==> src/rtl/cmp_pkg.sv <==
// -----------------------------------------------------------------------------
// cmp_pkg
// Shared definitions for the sequential magnitude comparator:
//   - compare codes in {G,L} form (G = A>B, L = A<B, neither = equal)
//   - FSM state encoding for cmp_seq_nibble
// -----------------------------------------------------------------------------
package cmp_pkg;

   localparam logic [1:0] CMP_EQ = 2'b00;
   localparam logic [1:0] CMP_LT = 2'b01;
   localparam logic [1:0] CMP_GT = 2'b10;

   typedef enum logic [1:0] {
      IDLE = 2'd0,
      SCAN = 2'd1,
      DONE = 2'd2
   } state_e;

endpackage : cmp_pkg

==> src/rtl/nibble_cmp.sv <==
// -----------------------------------------------------------------------------
// nibble_cmp
// Purely combinational 4-bit unsigned magnitude compare.
// Ports:
//   x    : first nibble (A side)
//   y    : second nibble (B side)
//   code : {G,L} compare code, CMP_GT / CMP_LT / CMP_EQ
// -----------------------------------------------------------------------------
module nibble_cmp
   import cmp_pkg::*;
(
   input  logic [3:0] x,
   input  logic [3:0] y,
   output logic [1:0] code
);

   always_comb begin
      code = CMP_EQ;
      if (x > y) begin
         code = CMP_GT;
      end else if (x < y) begin
         code = CMP_LT;
      end
   end

endmodule : nibble_cmp

==> src/rtl/cmp_seq_nibble.sv <==
// -----------------------------------------------------------------------------
// cmp_seq_nibble
// Sequential wide magnitude comparator. Accepts an operand pair, then scans it
// one nibble per clock from the most significant nibble down, stopping on the
// first unequal nibble. Signed compares flip bit 3 of the top nibble pair so the
// unsigned nibble compare orders two's complement values correctly.
//
// Handshake: a transfer happens on a rising clk edge where valid and ready are
// both 1. in_ready is high only in IDLE; out_valid is high only in DONE, and
// o/out_valid stay stable until the edge where out_ready is 1.
//
// Ports:
//   clk, rst   : clock, synchronous active-high reset
//   in_valid   : operand pair offered        in_ready  : pair can be accepted
//   a, b       : WIDTH-bit operands          is_signed : two's complement compare
//   out_valid  : result available            out_ready : consumer takes result
//   o          : {G,L} compare code (10 A>B, 01 A<B, 00 A==B)
// -----------------------------------------------------------------------------
module cmp_seq_nibble
   import cmp_pkg::*;
#(
   parameter int WIDTH = 16,
   parameter int NIB   = WIDTH / 4
) (
   input  logic             clk,
   input  logic             rst,
   input  logic             in_valid,
   output logic             in_ready,
   input  logic [WIDTH-1:0] a,
   input  logic [WIDTH-1:0] b,
   input  logic             is_signed,
   output logic             out_valid,
   input  logic             out_ready,
   output logic [1:0]       o
);

   localparam int            IW      = (NIB > 1) ? $clog2(NIB) : 1;
   localparam logic [IW-1:0] TOP_IDX = IW'(NIB - 1);

   state_e           state;
   logic [IW-1:0]    idx;
   logic [WIDTH-1:0] a_q;
   logic [WIDTH-1:0] b_q;
   logic             sgn_q;

   logic [3:0]       nib_a;
   logic [3:0]       nib_b;
   logic [3:0]       nib_a_adj;
   logic [3:0]       nib_b_adj;
   logic             flip;
   logic [1:0]       nib_code;

   // Nibble select by index; written as a compare loop so that non power-of-two
   // nibble counts never form an out-of-range part select.
   always_comb begin
      nib_a = 4'h0;
      nib_b = 4'h0;
      for (int i = 0; i < NIB; i++) begin
         if (idx == IW'(i)) begin
            nib_a = a_q[i*4 +: 4];
            nib_b = b_q[i*4 +: 4];
         end
      end
   end

   // Offset-binary trick: inverting the sign bit of the top nibble turns a
   // signed ordering into an unsigned one. Lower nibbles are plain magnitude.
   assign flip      = sgn_q && (idx == TOP_IDX);
   assign nib_a_adj = nib_a ^ {flip, 3'b000};
   assign nib_b_adj = nib_b ^ {flip, 3'b000};

   nibble_cmp u_nibble_cmp (
      .x    (nib_a_adj),
      .y    (nib_b_adj),
      .code (nib_code)
   );

   always_ff @(posedge clk) begin
      if (rst) begin
         state     <= IDLE;
         in_ready  <= 1'b1;
         out_valid <= 1'b0;
         o         <= CMP_EQ;
         idx       <= TOP_IDX;
         a_q       <= '0;
         b_q       <= '0;
         sgn_q     <= 1'b0;
      end else begin
         case (state)
            IDLE: begin
               if (in_valid) begin
                  a_q      <= a;
                  b_q      <= b;
                  sgn_q    <= is_signed;
                  idx      <= TOP_IDX;
                  in_ready <= 1'b0;
                  state    <= SCAN;
               end
            end
            SCAN: begin
               if (nib_code != CMP_EQ) begin
                  o         <= nib_code;
                  out_valid <= 1'b1;
                  state     <= DONE;
               end else if (idx == '0) begin
                  o         <= CMP_EQ;
                  out_valid <= 1'b1;
                  state     <= DONE;
               end else begin
                  idx <= idx - 1'b1;
               end
            end
            DONE: begin
               if (out_ready) begin
                  out_valid <= 1'b0;
                  in_ready  <= 1'b1;
                  state     <= IDLE;
               end
            end
            default: begin
               out_valid <= 1'b0;
               in_ready  <= 1'b1;
               state     <= IDLE;
            end
         endcase
      end
   end

endmodule : cmp_seq_nibble

==> config.mk <==
export PLATFORM = ihp-sg13g2
export DESIGN_NAME = cmp_seq_nibble
export DESIGN_NICKNAME = d
export VERILOG_FILES = /design/src/rtl/cmp_pkg.sv /design/src/rtl/nibble_cmp.sv /design/src/rtl/cmp_seq_nibble.sv
export SDC_FILE = /design/constraint.sdc
export NUM_CORES = 1
export LEC_CHECK = 0
export ABC_CLOCK_PERIOD_IN_PS = 2500
export BUFFER_PORTS_ARGS = -buffer_cell sg13g2_buf_2
export CAP_MARGIN = 20
export CORE_UTILIZATION = 25
export DETAILED_ROUTE_END_ITERATION = 8
export SETUP_SLACK_MARGIN = 0.4
export SYNTH_ARGS = -nofsm -noshare
export SYNTH_HDL_FRONTEND = slang
export SYNTH_SLANG_ARGS = --single-unit
==> constraint.sdc <==
create_clock -name clk -period 2.5 [get_ports clk]
set_input_delay 0.125 -clock clk [delete_from_list [all_inputs] [get_ports clk]]
set_output_delay 0.125 -clock clk [all_outputs]
set_load 0.01 [all_outputs]
==> ihp-sg13g2_excerpts/config.mk <==
# Excerpt of ihp-sg13g2/config.mk
# The design's config.mk overrides what is set with ?=.
export DONT_USE_CELLS += \
sg13g2_lgcp_1 \
sg13g2_sighold \
sg13g2_slgcp_1 \
sg13g2_dfrbp_2
export MIN_ROUTING_LAYER    ?= Metal2
export MAX_ROUTING_LAYER    ?= Metal5
==> ihp-sg13g2_excerpts/tech.lef <==
# Excerpt of ihp-sg13g2/lef/sg13g2_tech.lef
LAYER Metal1
  TYPE ROUTING ;
  DIRECTION HORIZONTAL ;
  PITCH 0.42 ;
  WIDTH 0.16 ;
END Metal1
LAYER Metal2
  TYPE ROUTING ;
  DIRECTION VERTICAL ;
  PITCH 0.48 ;
  WIDTH 0.20 ;
END Metal2
LAYER Metal3
  TYPE ROUTING ;
  DIRECTION HORIZONTAL ;
  PITCH 0.42 ;
  WIDTH 0.20 ;
END Metal3
LAYER Metal4
  TYPE ROUTING ;
  DIRECTION VERTICAL ;
  PITCH 0.48 ;
  WIDTH 0.20 ;
END Metal4
LAYER Metal5
  TYPE ROUTING ;
  DIRECTION HORIZONTAL ;
  PITCH 0.42 ;
  WIDTH 0.20 ;
END Metal5
# Excerpt of ihp-sg13g2/lef/sg13g2_stdcell.lef
SITE CoreSite
  CLASS CORE ;
  SIZE 0.48 BY 3.78 ;
END CoreSite
==> ihp-sg13g2_excerpts/setRC.tcl <==
# Excerpt of ihp-sg13g2/setRC.tcl
# Resistance in kohm and capacitance in pF, per um of wire. Final timing uses extracted values instead.
set_layer_rc -layer Metal2 -resistance 2.53519E-03 -capacitance 1.69121E-04
set_layer_rc -layer Metal3 -resistance 1.54329E-03 -capacitance 1.82832E-04
set_layer_rc -layer Metal4 -resistance 6.31424E-04 -capacitance 1.66454E-04
set_layer_rc -layer Metal5 -resistance 6.84051E-04 -capacitance 8.57431E-05
set_wire_rc -signal -resistance 2.07259E-03 -capacitance 1.73072E-04
set_wire_rc -clock -resistance 2.48603E-03 -capacitance 1.44812E-04
==> ihp-sg13g2_excerpts/cells.lib <==
/* An excerpt, not the whole library; the values are those that the flow read. Cells: for some kinds
   of gate, the type with the most total area after synthesis of run 1. It also covers part of the
   worst setup path after synthesis of run 1. Delay tables are given for some arcs of that path, cut
   to the rows and columns near its slews and loads. Of an arc's conditions, only those that set its
   delay on the path are kept. Everything else is left out. */
/* ihp-sg13g2/lib/sg13g2_stdcell_typ_1p20V_25C.lib */
library (sg13g2_stdcell_typ_1p20V_25C) {
  delay_model : table_lookup;
  capacitive_load_unit (1,pf);
  leakage_power_unit : "1pW";
  time_unit : "1ns";
  voltage_unit : "1V";
  nom_temperature : 25;
  nom_voltage : 1.2;
  operating_conditions (sg13g2_stdcell_typ_1p20V_25C) {
    process : 1;
    temperature : 25;
    voltage : 1.2;
  }
  lu_table_template (TIMING_DELAY_7x7ds1) {
    variable_1 : input_net_transition;
    variable_2 : total_output_net_capacitance;
  }
  cell (sg13g2_a21oi_1) {
    area : 9.072;
    cell_leakage_power : 114.477;
    pin (Y) {
      direction : "output";
      function : "!((A1*A2)+B1)";
      max_capacitance : 0.3;
    }
    pin (A1) {
      direction : "input";
      capacitance : 0.00301392;
      rise_capacitance : 0.00298592;
      fall_capacitance : 0.00304192;
    }
    pin (A2) {
      direction : "input";
      capacitance : 0.00304949;
      rise_capacitance : 0.00309582;
      fall_capacitance : 0.00300316;
    }
    pin (B1) {
      direction : "input";
      capacitance : 0.00287829;
      rise_capacitance : 0.0029488;
      fall_capacitance : 0.00280779;
    }
  }
  cell (sg13g2_dfrbpq_1) {
    area : 48.9888;
    cell_leakage_power : 510.516;
    pin (Q) {
      direction : "output";
      function : "IQ";
      max_capacitance : 0.3;
    }
    pin (CLK) {
      direction : "input";
      capacitance : 0.00276968;
      rise_capacitance : 0.00296935;
      fall_capacitance : 0.00253673;
    }
    pin (D) {
      direction : "input";
      capacitance : 0.00141962;
      rise_capacitance : 0.00140953;
      fall_capacitance : 0.00142972;
    }
    pin (RESET_B) {
      direction : "input";
      capacitance : 0.00508666;
      rise_capacitance : 0.00509659;
      fall_capacitance : 0.00507838;
    }
    ff (IQ,IQN) {
      clear : "RESET_B'";
      clocked_on : "CLK";
      next_state : "D";
    }
  }
  cell (sg13g2_mux4_1) {
    area : 38.1024;
    pin (X) {
      direction : "output";
      function : "(A0*(!S0*!S1))+(A1*(S0*!S1))+(A2*(!S0*S1))+(A3*(S0*S1))";
      max_capacitance : 0.3;
      timing () {
        related_pin : "S0";
        timing_sense : negative_unate;
        timing_type : combinational;
        when : "(A2 * !A3 * S1)";
        cell_fall (TIMING_DELAY_7x7ds1) {
          index_1 ("0.0186, 0.0966, 0.174");
          index_2 ("0.001, 0.0234");
          values ( \
            "0.194835, 0.275779", \
            "0.234428, 0.315231", \
            "0.259685, 0.3404" \
          );
        }
      }
    }
    pin (A0) {
      direction : "input";
      capacitance : 0.0027824;
      rise_capacitance : 0.00282588;
      fall_capacitance : 0.00273892;
    }
    pin (A1) {
      direction : "input";
      capacitance : 0.00275974;
      rise_capacitance : 0.00280055;
      fall_capacitance : 0.00271894;
    }
    pin (A2) {
      direction : "input";
      capacitance : 0.00278105;
      rise_capacitance : 0.0028228;
      fall_capacitance : 0.0027393;
    }
    pin (A3) {
      direction : "input";
      capacitance : 0.00284281;
      rise_capacitance : 0.00288339;
      fall_capacitance : 0.00280222;
    }
    pin (S0) {
      direction : "input";
      capacitance : 0.00824878;
      rise_capacitance : 0.00983066;
      fall_capacitance : 0.0066669;
    }
    pin (S1) {
      direction : "input";
      capacitance : 0.00501805;
      rise_capacitance : 0.0050733;
      fall_capacitance : 0.0049628;
    }
  }
  cell (sg13g2_nand2_1) {
    area : 7.2576;
    cell_leakage_power : 81.2456;
    pin (Y) {
      direction : "output";
      function : "!(A*B)";
      max_capacitance : 0.3;
    }
    pin (A) {
      direction : "input";
      capacitance : 0.00288593;
      rise_capacitance : 0.00292764;
      fall_capacitance : 0.00284422;
    }
    pin (B) {
      direction : "input";
      capacitance : 0.00297812;
      rise_capacitance : 0.00309603;
      fall_capacitance : 0.0028602;
    }
  }
  cell (sg13g2_nand4_1) {
    area : 10.8864;
    pin (Y) {
      direction : "output";
      function : "!(A*B*C*D)";
      max_capacitance : 0.3;
      timing () {
        related_pin : "D";
        timing_sense : negative_unate;
        timing_type : combinational;
        cell_fall (TIMING_DELAY_7x7ds1) {
          index_1 ("0.0186, 0.0966");
          index_2 ("0.001, 0.0234");
          values ( \
            "0.0829563, 0.26089", \
            "0.108794, 0.289985" \
          );
        }
      }
    }
    pin (A) {
      direction : "input";
      capacitance : 0.00287103;
      rise_capacitance : 0.00290247;
      fall_capacitance : 0.00283958;
    }
    pin (B) {
      direction : "input";
      capacitance : 0.00301034;
      rise_capacitance : 0.00310698;
      fall_capacitance : 0.00291369;
    }
    pin (C) {
      direction : "input";
      capacitance : 0.00302907;
      rise_capacitance : 0.00313842;
      fall_capacitance : 0.00291972;
    }
    pin (D) {
      direction : "input";
      capacitance : 0.00299934;
      rise_capacitance : 0.00312127;
      fall_capacitance : 0.00287742;
    }
  }
  cell (sg13g2_nor4_2) {
    area : 21.7728;
    pin (Y) {
      direction : "output";
      function : "!(A+B+C+D)";
      max_capacitance : 0.6;
      timing () {
        related_pin : "C";
        timing_sense : negative_unate;
        timing_type : combinational;
        cell_rise (TIMING_DELAY_7x7ds1) {
          index_1 ("0.0966, 0.174, 0.3294");
          index_2 ("0.001, 0.0468");
          values ( \
            "0.115165, 0.392629", \
            "0.13108, 0.416917", \
            "0.153907, 0.466131" \
          );
        }
      }
    }
    pin (A) {
      direction : "input";
      capacitance : 0.00575888;
      rise_capacitance : 0.00569235;
      fall_capacitance : 0.0058254;
    }
    pin (B) {
      direction : "input";
      capacitance : 0.00571716;
      rise_capacitance : 0.00569981;
      fall_capacitance : 0.0057345;
    }
    pin (C) {
      direction : "input";
      capacitance : 0.00567206;
      rise_capacitance : 0.00570015;
      fall_capacitance : 0.00564397;
    }
    pin (D) {
      direction : "input";
      capacitance : 0.00553397;
      rise_capacitance : 0.00571868;
      fall_capacitance : 0.00534926;
    }
  }
  cell (sg13g2_or2_1) {
    area : 9.072;
    pin (X) {
      direction : "output";
      function : "(A+B)";
      max_capacitance : 0.3;
      timing () {
        related_pin : "B";
        timing_sense : positive_unate;
        timing_type : combinational;
        cell_fall (TIMING_DELAY_7x7ds1) {
          index_1 ("0.0186, 0.0966");
          index_2 ("0.001, 0.0234");
          values ( \
            "0.0860163, 0.150795", \
            "0.117977, 0.183621" \
          );
        }
      }
    }
    pin (A) {
      direction : "input";
      capacitance : 0.00246875;
      rise_capacitance : 0.0024593;
      fall_capacitance : 0.00247819;
    }
    pin (B) {
      direction : "input";
      capacitance : 0.00229712;
      rise_capacitance : 0.00234896;
      fall_capacitance : 0.00224527;
    }
  }
  cell (sg13g2_xnor2_1) {
    area : 14.5152;
    pin (Y) {
      direction : "output";
      function : "!(A^B)";
      max_capacitance : 0.3;
      timing () {
        related_pin : "A";
        timing_sense : non_unate;
        timing_type : combinational;
        cell_rise (TIMING_DELAY_7x7ds1) {
          index_1 ("0.0186, 0.0966");
          index_2 ("0.001, 0.0234, 0.039");
          values ( \
            "0.0543961, 0.186415, 0.276347", \
            "0.0819378, 0.218583, 0.308879" \
          );
        }
      }
    }
    pin (A) {
      direction : "input";
      capacitance : 0.00562179;
      rise_capacitance : 0.00565498;
      fall_capacitance : 0.0055886;
    }
    pin (B) {
      direction : "input";
      capacitance : 0.00508831;
      rise_capacitance : 0.00510961;
      fall_capacitance : 0.00506701;
    }
  }
}
Word-level counts from Yosys, hierarchy flattened
Cells that the tools add are included.
{"block": "word_totals", "in_bits": 37, "wordCells": 65, "output_inout_bits": 4, "register_bits": 41}
{"block": "op_classes", "order_cmp": 2, "n_bitwise": 4, "reduce_logical": 12, "eq_ne": 10, "muxes": 28, "n_addsub": 1}
{"operator": "$mux 4", "n": 8}
{"operator": "$mux 2", "n": 10}
{"operator": "$reduce_and 3->1", "n": 3}
{"operator": "$ne 2x2->1 const B", "n": 4}
{"operator": "$xor 4x4->4", "n": 2}
{"operator": "$eq 2x2->1 const B", "n": 3}
{"operator": "$mux 1", "n": 6}
{"operator": "$pmux 1 s3", "n": 2}
{"operator": "$pmux 2 s3", "n": 1}
{"operator": "$reduce_bool 2->1", "n": 3}
{"operator": "$eq 2x1->1 const B", "n": 2}
{"operator": "$gt 4x4->1", "n": 1}
{"operator": "$logic_not 2->1", "n": 2}
{"operator": "$lt 4x4->1", "n": 1}
{"operator": "$pmux 2 s2", "n": 1}
{"operator": "$reduce_and 2->1", "n": 2}
{"operator": "$reduce_and 4->1", "n": 1}
{"operator": "$ne 3x3->1 const B", "n": 1}
{"operator": "$not 1->1", "n": 2}
{"operator": "$sub 2x1->2 const B", "n": 1}
{"operator": "$logic_and 1x1->1", "n": 1}

Logic depth before layout (Yosys ltp)
Gate-level depths: netlist of run 1.
{"block": "logic_depth", "depth_word": 12, "ltp_mapped": 8, "depth_no_buf": 6}

Cells and area by module
A second synthesis of run 1 with hierarchy kept.
{"block": "unflattened", "cells_unflattened": 226, "hier_area_um2": 4267.5}
{"module": "cmp_seq_nibble", "instances": 1, "seq_area_each_um2": 2008.5, "area_each_um2": 4098.7, "cells_each": 210}
{"module": "nibble_cmp", "instances": 1, "seq_area_each_um2": 0.0, "area_each_um2": 168.7, "cells_each": 16}

Worst setup path before layout of run 1
OpenSTA, ideal clock, no wires.
{"block": "synth_timing", "kind": "register -> register", "startpoint": "register idx[0]", "endpoint": "register idx[1]", "required_ns": 2.381, "setup_ns": 0.119, "stages_incl_launch_ff": 9, "synth_period_minus_slack_ns": 1.402, "t_arrival_ns": 1.283, "path_slack_ns": 1.098, "path_buffers": 2, "cell_sequence": "dfrbpq_1 > buf_16 > buf_16 > mux4_1 > xnor2_1 > nand4_1 > nor4_2 > a22oi_1 > or2_1"}
{"block": "synth_via", "elab_chain_len": 12, "word_cells_on_any_way": 27, "cone_classes": "add/sub (1); order compare (2); eq/ne (5); mux (13); bitwise (2); reduce/logical (4)"}
{"element": "from (decl)", "line_no": "cmp_seq_nibble.sv:41", "rtl": "logic [IW-1:0] idx;"}
{"element": "from (signal assigned)", "line_no": "cmp_seq_nibble.sv:110", "rtl": "idx <= idx - 1'b1;"}
{"element": "$logic_not 2->1", "line_no": "cmp_seq_nibble.sv:59, cmp_seq_nibble.sv:105"}
{"element": "$mux 4 (4 in series)", "line_no": "cmp_seq_nibble.sv:59", "rtl": "if (idx == IW'(i)) begin"}
{"element": "$xor 4x4->4, on equally long branches", "line_no": "cmp_seq_nibble.sv:69, cmp_seq_nibble.sv:70"}
{"element": "$lt 4x4->1", "line_no": "nibble_cmp.sv:21", "rtl": "end else if (x < y) begin"}
{"element": "$mux 1", "line_no": "nibble_cmp.sv:21"}
{"element": "$mux 2", "line_no": "nibble_cmp.sv:19", "rtl": "if (x > y) begin"}
{"element": "$reduce_bool 2->1", "line_no": "cmp_seq_nibble.sv:101", "rtl": "if (nib_code != CMP_EQ) begin"}
{"element": "$ne 2x2->1 (no line)"}
{"element": "$reduce_and 4->1 (no line)"}
Parallel ways exist; a longest one is shown, timed or not. The select of a mux whose other input is x is not followed.
A chain may end at the register's enable or synchronous reset.

Worst setup path after layout of run 1
Same ends and word-level chain as after synthesis.

Use of the excerpt's cells after synthesis of run 1
{"lib_cell": "dfrbpq_1", "n": 41, "area_um2": 2008.5}
{"lib_cell": "nand2_1", "n": 69, "area_um2": 500.8}
{"lib_cell": "a21oi_1", "n": 36, "area_um2": 326.6}
{"lib_cell": "mux4_1", "n": 8, "area_um2": 304.8}
{"lib_cell": "xnor2_1", "n": 4, "area_um2": 58.1}
{"lib_cell": "nor4_2", "n": 1, "area_um2": 21.8}
{"lib_cell": "or2_1", "n": 2, "area_um2": 18.1}
{"lib_cell": "nand4_1", "n": 1, "area_um2": 10.9}
{"lib_cell": "other types (18)", "n": 56, "area_um2": 560.6}
{"lib_cell": "all cells", "n": 218, "area_um2": 3810.2}

Worst setup path after synthesis of run 1, arc by arc
OpenSTA, ideal clock, no wires.
{"block": "synth_path_start", "kind": "register -> register", "launch_clock_arrival_ns": 0.0000}
{"lib_cell": "dfrbpq_1", "arc": "CLK -> Q", "edge_in_out": "rise -> rise", "input_transition_ns": 0.0000, "fanout": 1, "load_cap_pF": 0.0173, "arc_delay_ns": 0.1948, "t_out_ns": 0.1948}
{"lib_cell": "buf_16", "arc": "A -> X", "edge_in_out": "rise -> rise", "input_transition_ns": 0.0798, "fanout": 4, "load_cap_pF": 0.0468, "arc_delay_ns": 0.0947, "t_out_ns": 0.2896}
{"lib_cell": "buf_16", "arc": "A -> X", "edge_in_out": "rise -> rise", "input_transition_ns": 0.0283, "fanout": 10, "load_cap_pF": 0.0637, "arc_delay_ns": 0.0731, "t_out_ns": 0.3626}
{"lib_cell": "mux4_1", "arc": "S0 -> X", "edge_in_out": "rise -> fall", "input_transition_ns": 0.0301, "fanout": 3, "load_cap_pF": 0.0100, "arc_delay_ns": 0.2332, "t_out_ns": 0.5958}
{"lib_cell": "xnor2_1", "arc": "A -> Y", "edge_in_out": "fall -> rise", "input_transition_ns": 0.0599, "fanout": 1, "load_cap_pF": 0.0031, "arc_delay_ns": 0.0817, "t_out_ns": 0.6775}
{"lib_cell": "nand4_1", "arc": "D -> Y", "edge_in_out": "rise -> fall", "input_transition_ns": 0.0638, "fanout": 4, "load_cap_pF": 0.0151, "arc_delay_ns": 0.2108, "t_out_ns": 0.8883}
{"lib_cell": "nor4_2", "arc": "C -> Y", "edge_in_out": "fall -> rise", "input_transition_ns": 0.1999, "fanout": 4, "load_cap_pF": 0.0117, "arc_delay_ns": 0.2029, "t_out_ns": 1.0912}
{"lib_cell": "a22oi_1", "arc": "B1 -> Y", "edge_in_out": "rise -> fall", "input_transition_ns": 0.1750, "fanout": 1, "load_cap_pF": 0.0022, "arc_delay_ns": 0.0876, "t_out_ns": 1.1788}
{"lib_cell": "or2_1", "arc": "B -> X", "edge_in_out": "fall -> fall", "input_transition_ns": 0.0604, "fanout": 1, "load_cap_pF": 0.0014, "arc_delay_ns": 0.1044, "t_out_ns": 1.2832}
{"block": "synth_capture", "t_arrival_ns": 1.2832, "required_ns": 2.3807, "path_slack_ns": 1.0975}

==> flow_metrics.env, run 1 <==
export IMPL_grt_overflow=0
export IMPL_dieArea_sq_um=25100
export IMPL_grt_pass1_vias=1719
export IMPL_crit_buf_inv=1
export IMPL_cts_resized=0
export IMPL_slowest_stage="dfrbpq_1"
export IMPL_metal4_length_um=37
export IMPL_fillers=1027
export IMPL_cap_violations=0
export IMPL_hpwl_um=5760
export IMPL_rsz0062_at_grt="false"
export IMPL_reg2reg_from="idx[0]"
export IMPL_yosys_warnings=1
export IMPL_wl_metal2_um=3910
export IMPL_area_growth_pct=19.9
export IMPL_grt_pass1_wl_um=10900
export IMPL_post_route_util=0.307
export IMPL_cts_setup_buffers=0
export IMPL_cp_slowest_stage_delay_ps=330
export IMPL_io_buffers=40
export IMPL_nets=348
export IMPL_reg2reg_to="idx[1]"
export IMPL_dr_pass1_iters=4
export IMPL_fin_crit_sh=0.745
export IMPL_clock_latency_ps=230
export IMPL_drc=0
export IMPL_post_route_min_period_ps=1860
export IMPL_wl_per_cell_um=22.0
export IMPL_drv_fanout=0
export IMPL_clkSinkCount=41
export IMPL_hold_class="input port to flop"
export IMPL_seqCellArea_sq_um=2010
export IMPL_worstSetupStartpointType="flop"
export IMPL_cts_root_buf="buf_4"
export IMPL_ff2ff_path_depth=7
export IMPL_clockBufferDepth=2
export IMPL_gp_congestion=0.490
export IMPL_drt_iter0_drc=63
export IMPL_critPathMaxFanout=7
export IMPL_crit_arrival_ps=1980
export IMPL_core_area_sq_um=14900
export IMPL_placed_area_sq_um=4400
export IMPL_ys_types=26
export IMPL_max_slew_margin_rel=0.903
export IMPL_final_max_slew_viol_count=0
export IMPL_h_tree_depth=3
export IMPL_grt_usage=0.0390
export IMPL_synth_seq_cells=41
export IMPL_n_antenna_cell=0
export IMPL_max_freq_ghz=0.537
export IMPL_criticalPathCategory="flop to flop"
export IMPL_clock_skew_ps=4.65
export IMPL_io_pins=41
export IMPL_cts_tree="done"
export IMPL_crit_path_end="idx[1]"
export IMPL_cp_end_kind="flop"
export IMPL_drive_gt1_frac=0.158
export IMPL_fin_area_sq_um=4570
export IMPL_grt_max_degree=9
export IMPL_path_clk_slew_ps=40
export IMPL_startpoint="idx[0]"
export IMPL_tap_cells=0
export IMPL_wl_um=6970
export IMPL_final_cells=316
export IMPL_antenna_found_initial=0
export IMPL_setup_slack_ps=637
export IMPL_initial_utilization=0.256
export IMPL_dp_cells=300
export IMPL_wl_metal3_um=3020
export IMPL_avgSynthCellArea_sq_um=17.5
export IMPL_hold_buffers=0
export IMPL_crit_family="simple AND/OR/NAND/NOR gates"
export IMPL_multiInputGateArea_sq_um=1590
export IMPL_die_h_um=158
export IMPL_syn_area_sq_um=3810
export IMPL_dp_slack_ps=647
export IMPL_worst_ir_drop_vdd_uv=2290
export IMPL_hold_violations=0
export IMPL_cellLeakagePower_nw=651
export IMPL_hp_start="b[0]"
export IMPL_seq_area_frac_synth=0.527
export IMPL_die_x_um=158
export IMPL_critPathRequiredTime_ps=2610
export IMPL_vias=1612
export IMPL_outcome="finished, final reports clean"
export IMPL_crit_cells=7
export IMPL_tightest_slew_ps=243
export IMPL_power_density_nw_per_um2=321
export IMPL_cts_buffers=9
export IMPL_setup_viol=0
export IMPL_finalSetupTns_ps=0
export IMPL_regToRegSetupSlack_ps=640
export IMPL_vias_per_cell=5.10
export IMPL_ant_nets=0
export IMPL_row_count=32
export IMPL_synth_cells=218
export IMPL_crit_chain="buf_1, mux4_1, xnor2_1, nand4_1, nor4_2, a22oi_1, or2_1"
[registers in the layout, summed over array words and instances, names as in the netlist]
| name | count |
|---|---|
| idx | 2 |
| sgn_q | 1 |
| in_ready | 1 |
| b_q | 16 |
| out_valid | 1 |
| state | 2 |
| o | 2 |
| a_q | 16 |
[cell usage after synthesis, drive strengths merged]
| library cell | n | share of area |
|---|---|---|
| xnor2 | 4 | 0.015 |
| nor2 | 7 | 0.013 |
| nand2b | 4 | 0.0095 |
| o21ai | 6 | 0.014 |
| tiehi | 1 | 0.0019 |
| and2 | 2 | 0.0048 |
| or3 | 1 | 0.0033 |
| nor3 | 3 | 0.0071 |
| mux4 | 8 | 0.080 |
| nand2 | 69 | 0.13 |
| nor2b | 1 | 0.0024 |
| buf | 14 | 0.047 |
| a21o | 1 | 0.0033 |
| a21oi | 36 | 0.086 |
| a22oi | 1 | 0.0028 |
| inv | 5 | 0.0071 |
| nand3b | 3 | 0.010 |
| or2 | 2 | 0.0048 |
| nor4 | 2 | 0.0086 |
| dfrbpq | 41 | 0.53 |
| and4 | 2 | 0.0076 |
| nand3 | 4 | 0.0095 |
| nand4 | 1 | 0.0029 |
[layout make-up]
class                           count  area share
Clock buffer                        9      0.0286
Clock inverter                      7     0.00834
Inverter                            5     0.00596
Multi-Input combinational cell    157       0.347
Sequential cell                    41       0.440
Tie cell                           41      0.0651
Timing Repair Buffer               56       0.105
[report_power, final]
part	internal (W)	switching [W]
clock network	0.000141	0.000150
registers	0.000954	0.0000255
logic	0.0000929	0.000103
total	0.00119	0.000279
[tightest hold or removal path: cells and delay by family]
| kind | cells | cell delay [ps] |
|---|---|---|
| compound gates | 1 | 50 |
| buf+inv | 1 | 60 |
| simple gates | 1 | 30 |
[stage by stage]
step	hold slack [ps]	power [W]
final	66.4	0.00147
after global routing	39.6	0.00153
after CTS	50.7	0.00148
after detailed placement	293	0.00119
after global placement	288	0.00118
after floorplan	231	0.00113
[how the worst min path moves through the flow]
| stage | cells past startpoint | to | slack, ps |
|---|---|---|---|
| final | 3 | b_q[0] | 70 |
| after global routing | 3 | b_q[4] | 40 |
| after CTS | 3 | b_q[0] | 50 |
| after detailed placement | 2 | o[0] | 290 |
| after global placement | 2 | a_q[11] | 290 |
| after floorplan | 2 | a_q[0] | 230 |
[placed cells by master (no fill, tap or decap)]
master     n
a21o_1     1
a21oi_1   36
a22oi_1    1
and2_1     2
and4_1     2
buf_1     16
buf_2     40
buf_4      9
dfrbpq_1  41
inv_1     12
mux4_1     8
nand2_1   69
nand2b_1   4
nand3_1    4
nand3b_1   3
nand4_1    1
nor2_1     7
nor2b_1    1
nor3_1     3
nor4_1     1
nor4_2     1
o21ai_1    6
or2_1      2
or3_1      1
tiehi     41
xnor2_1    4
[logic make-up after synthesis]
family | after synthesis | share of synthesized area
compound gates | 44 | 0.106
buf+inv | 19 | 0.0543
flops | 41 | 0.527
mux | 8 | 0.0800
other cells | 1 | 0.00190
simple gates | 101 | 0.215
xor+xnor | 4 | 0.0152
[per-layer routing]
metal   part of all wire  global-route usage
Metal5                 0                   0
Metal4            0.0053                   0
Metal2              0.56              0.0981
Metal3              0.43              0.0621
(Power assumes the default switching activity.)
==> run 2: changes to the inputs <==
- ABC_AREA: not set -> 1
- ABC_CLOCK_PERIOD_IN_PS: 2500 -> 1900
- clock period: 2.5 -> 1.9 ns (I/O delays scaled with it)
==> run 2 against run 1 <==
Clock skew is 5.8 ps higher. Sequential cell count stayed put. Non-clock buffer count is 18 higher. Setup slack worse by 180 ps. Combinational power grew to 2.8 times the previous value. Highest routed layer unchanged.
==> flow_metrics.env, run 2 <==
export IMPL_die_x_um=164
export IMPL_clockBufferDepth=2
export IMPL_tap_cells=0
export IMPL_wl_per_cell_um=19.6
export IMPL_core_area_sq_um=16000
export IMPL_rsz0062_at_grt="true"
export IMPL_max_freq_ghz=0.692
export IMPL_p_comb_frac=0.236
export IMPL_clock_skew_ps=10.4
export IMPL_synth_cells=300
export IMPL_critPathRequiredTime_ps=2000
export IMPL_hold_buffers=0
export IMPL_final_cells=416
export IMPL_cp_end_kind="flop"
export IMPL_hold_ws_ps=43.6
export IMPL_cts_buffers=9
export IMPL_clock_latency_ps=230
export IMPL_nets=448
export IMPL_final_cell_mix="inv_1, o21ai_1, buf_2, a21oi_1, tiehi"
export IMPL_wl_metal2_um=4660
export IMPL_power_density_nw_per_um2=450
export IMPL_hold_violations=0
export IMPL_area_growth_pct=22.5
export IMPL_crit_arrival_ps=1550
export IMPL_avgSynthCellArea_sq_um=13.9
export IMPL_drt_iter0_drc=95
export IMPL_drv_fanout=0
export IMPL_wl_um=8160
export IMPL_criticalPathCategory="flop to flop"
export IMPL_cts_root_buf="buf_4"
export IMPL_cts_tree="done"
export IMPL_synth_seq_cells=41
export IMPL_io_pins=41
export IMPL_synthTopCellsByCount="o21ai_1, inv_1, nand2_1"
export IMPL_antenna_found_initial=0
export IMPL_hpwl_um=6430
export IMPL_clkPwrFrac=0.171
export IMPL_initial_utilization=0.261
export IMPL_fin_crit_sh=0.760
export IMPL_n_antenna_cell=0
export IMPL_synth_top_area_frac=0.480
export IMPL_grt_pass1_wl_um=12500
export IMPL_clkSinkCount=41
export IMPL_path_clk_slew_ps=50
export IMPL_post_synth_main_area_contributors="dfrbpq_1, o21ai_1, a21oi_1"
export IMPL_critPathMaxFanout=7
export IMPL_setup_viol=0
export IMPL_ys_dominant_reg_cell="dfrbpq_1"
export IMPL_worst_ir_drop_vdd_uv=6730
export IMPL_grt_pass1_vias=2080
export IMPL_post_route_min_period_ps=1440
export IMPL_dp_cells=386
export IMPL_h_tree_depth=3
export IMPL_ant_nets=0
export IMPL_layout_commonest_cell="inv_1"
export IMPL_finalSetupTns_ps=0
export IMPL_synth_top_cell_by_area="dfrbpq_1"
export IMPL_final_max_slew_viol_count=0
export IMPL_grt_usage=0.0417
export IMPL_outcome="finished, final reports clean"
export IMPL_vias_per_cell=5.03
export IMPL_fillers=1102
export IMPL_power_frac_seq=0.593
export IMPL_metal4_length_um=240
export IMPL_yosys_warnings=1
export IMPL_gp_congestion=0.475
export IMPL_grt_overflow=0
export IMPL_reg_top3="a_q x16, b_q x16"
export IMPL_cap_violations=0
export IMPL_hold_class="input port to flop"
export IMPL_synth_most_common_cell="o21ai_1"
export IMPL_seq_area_frac_synth=0.480
export IMPL_grt_max_degree=9
export IMPL_dr_pass1_iters=4
export IMPL_ys_types=22
export IMPL_cellLeakagePower_nw=697
export IMPL_worstSetupStartpointType="flop"
export IMPL_tightest_slew_ps=216
export IMPL_drive_gt1_frac=0.212
export IMPL_row_count=33
export IMPL_max_slew_margin_rel=0.914
export IMPL_dieArea_sq_um=27000
export IMPL_switching_power_w=0.000586
export IMPL_p_sw_frac=0.254
export IMPL_io_buffers=40
export IMPL_vias=2092
export IMPL_drc=0
export IMPL_syn_area_sq_um=4180
export IMPL_cellInternalPower_w=0.00172
export IMPL_die_h_um=164
export IMPL_wl_metal3_um=3260
-- run 2: cell types whose count changed after synthesis, moves of 5 or more --
cell | before | now
o21ai_1 | 6 | 46
nand2_1 | 69 | 44
inv_1 | 5 | 44
nand2_2 | 0 | 8
nand3_1 | 4 | 9
a21oi_1 | 36 | 42
nor2_2 | 0 | 9
mux4_1 | 8 | 0
nor2_1 | 7 | 24
-- run 2: worst paths after layout --
check / slack (ps) / cells past startpoint / to / startpoint
hold reg to reg: 290 / 2 / a_q[12] / a_q[12]
setup / recovery: 460 / 13 / idx[1] / idx[0]
setup reg to reg: 460 / 13 / idx[1] / idx[0]
hold / removal: 40 / 2 / state[1] / rst
-- run 2: cell type report --
type | instances | area, sq um | share of cell area
sequential | 41 | 2010 | 0.393
multi-input combinational | 196 | 1730 | 0.337
timing repair buffer | 74 | 642 | 0.125
tie | 41 | 298 | 0.0581
inverter | 48 | 278 | 0.0542
clock buffer | 9 | 131 | 0.0255
clock inverter | 7 | 38.1 | 0.00743
-- run 2: kinds of logic after synthesis --
kind of cell	share of synthesized area
AO/OA/AOI/OAI	0.191
XOR/XNOR	0.00347
buffers and inverters	0.111
flip-flops	0.480
other	0.00173
AND/OR/NAND/NOR	0.212
-- run 2: what timing repair did --
action,in CTS,in global routing
endpoints found under the setup margin,6,6
pin swaps,3,11
setup buffers,2,12
gates resized for setup,4,13
-- run 2: metrics by stage --
step / setup WS (ps) / area, sq um / utilization / power, W
CTS: 434 / 4980 / 0.310 / 0.00227
detailed placement: 329 / 4790 / 0.298 / 0.00187
global route: 364 / 5130 / 0.319 / 0.00244
finish: 455 / 5130 / 0.319 / 0.00231
global placement: 383 / 4790 / 0.298 / 0.00185
floorplan: 619 / 4470 / - / 0.00175
-- run 2: power by group through the flow --
stage	combinational [W]	clock (W)	sequential, W
2_1_floorplan	0.000383	0	0.00137
3_3_place_gp	0.000472	0	0.00138
3_5_place_dp	0.000488	0	0.00138
4_1_cts	0.000493	0.000407	0.00137
5_1_grt	0.000613	0.000447	0.00138
6_report	0.000545	0.000394	0.00137
-- run 2: routing by layer --
layer,global-route usage,share of wire,vias to the layer above
Metal1,-,-,1175
Metal2,0.109,0.57,874
Metal3,0.0630,0.40,43
Metal4,0,0.029,0
Metal5,0,0,-
-- run 2: critical path, cell delays in order (launching register included) --
cell and delay (ps):
dfrbpq_2 250, nor2_2 70, buf_2 100, nand2_2 40
o21ai_1 80, nor2_2 120, inv_2 40, nand2_2 50
nand2_2 50, nor2_2 90, nand3_1 190, nand2_1 110
a21oi_1 80, o21ai_1 50
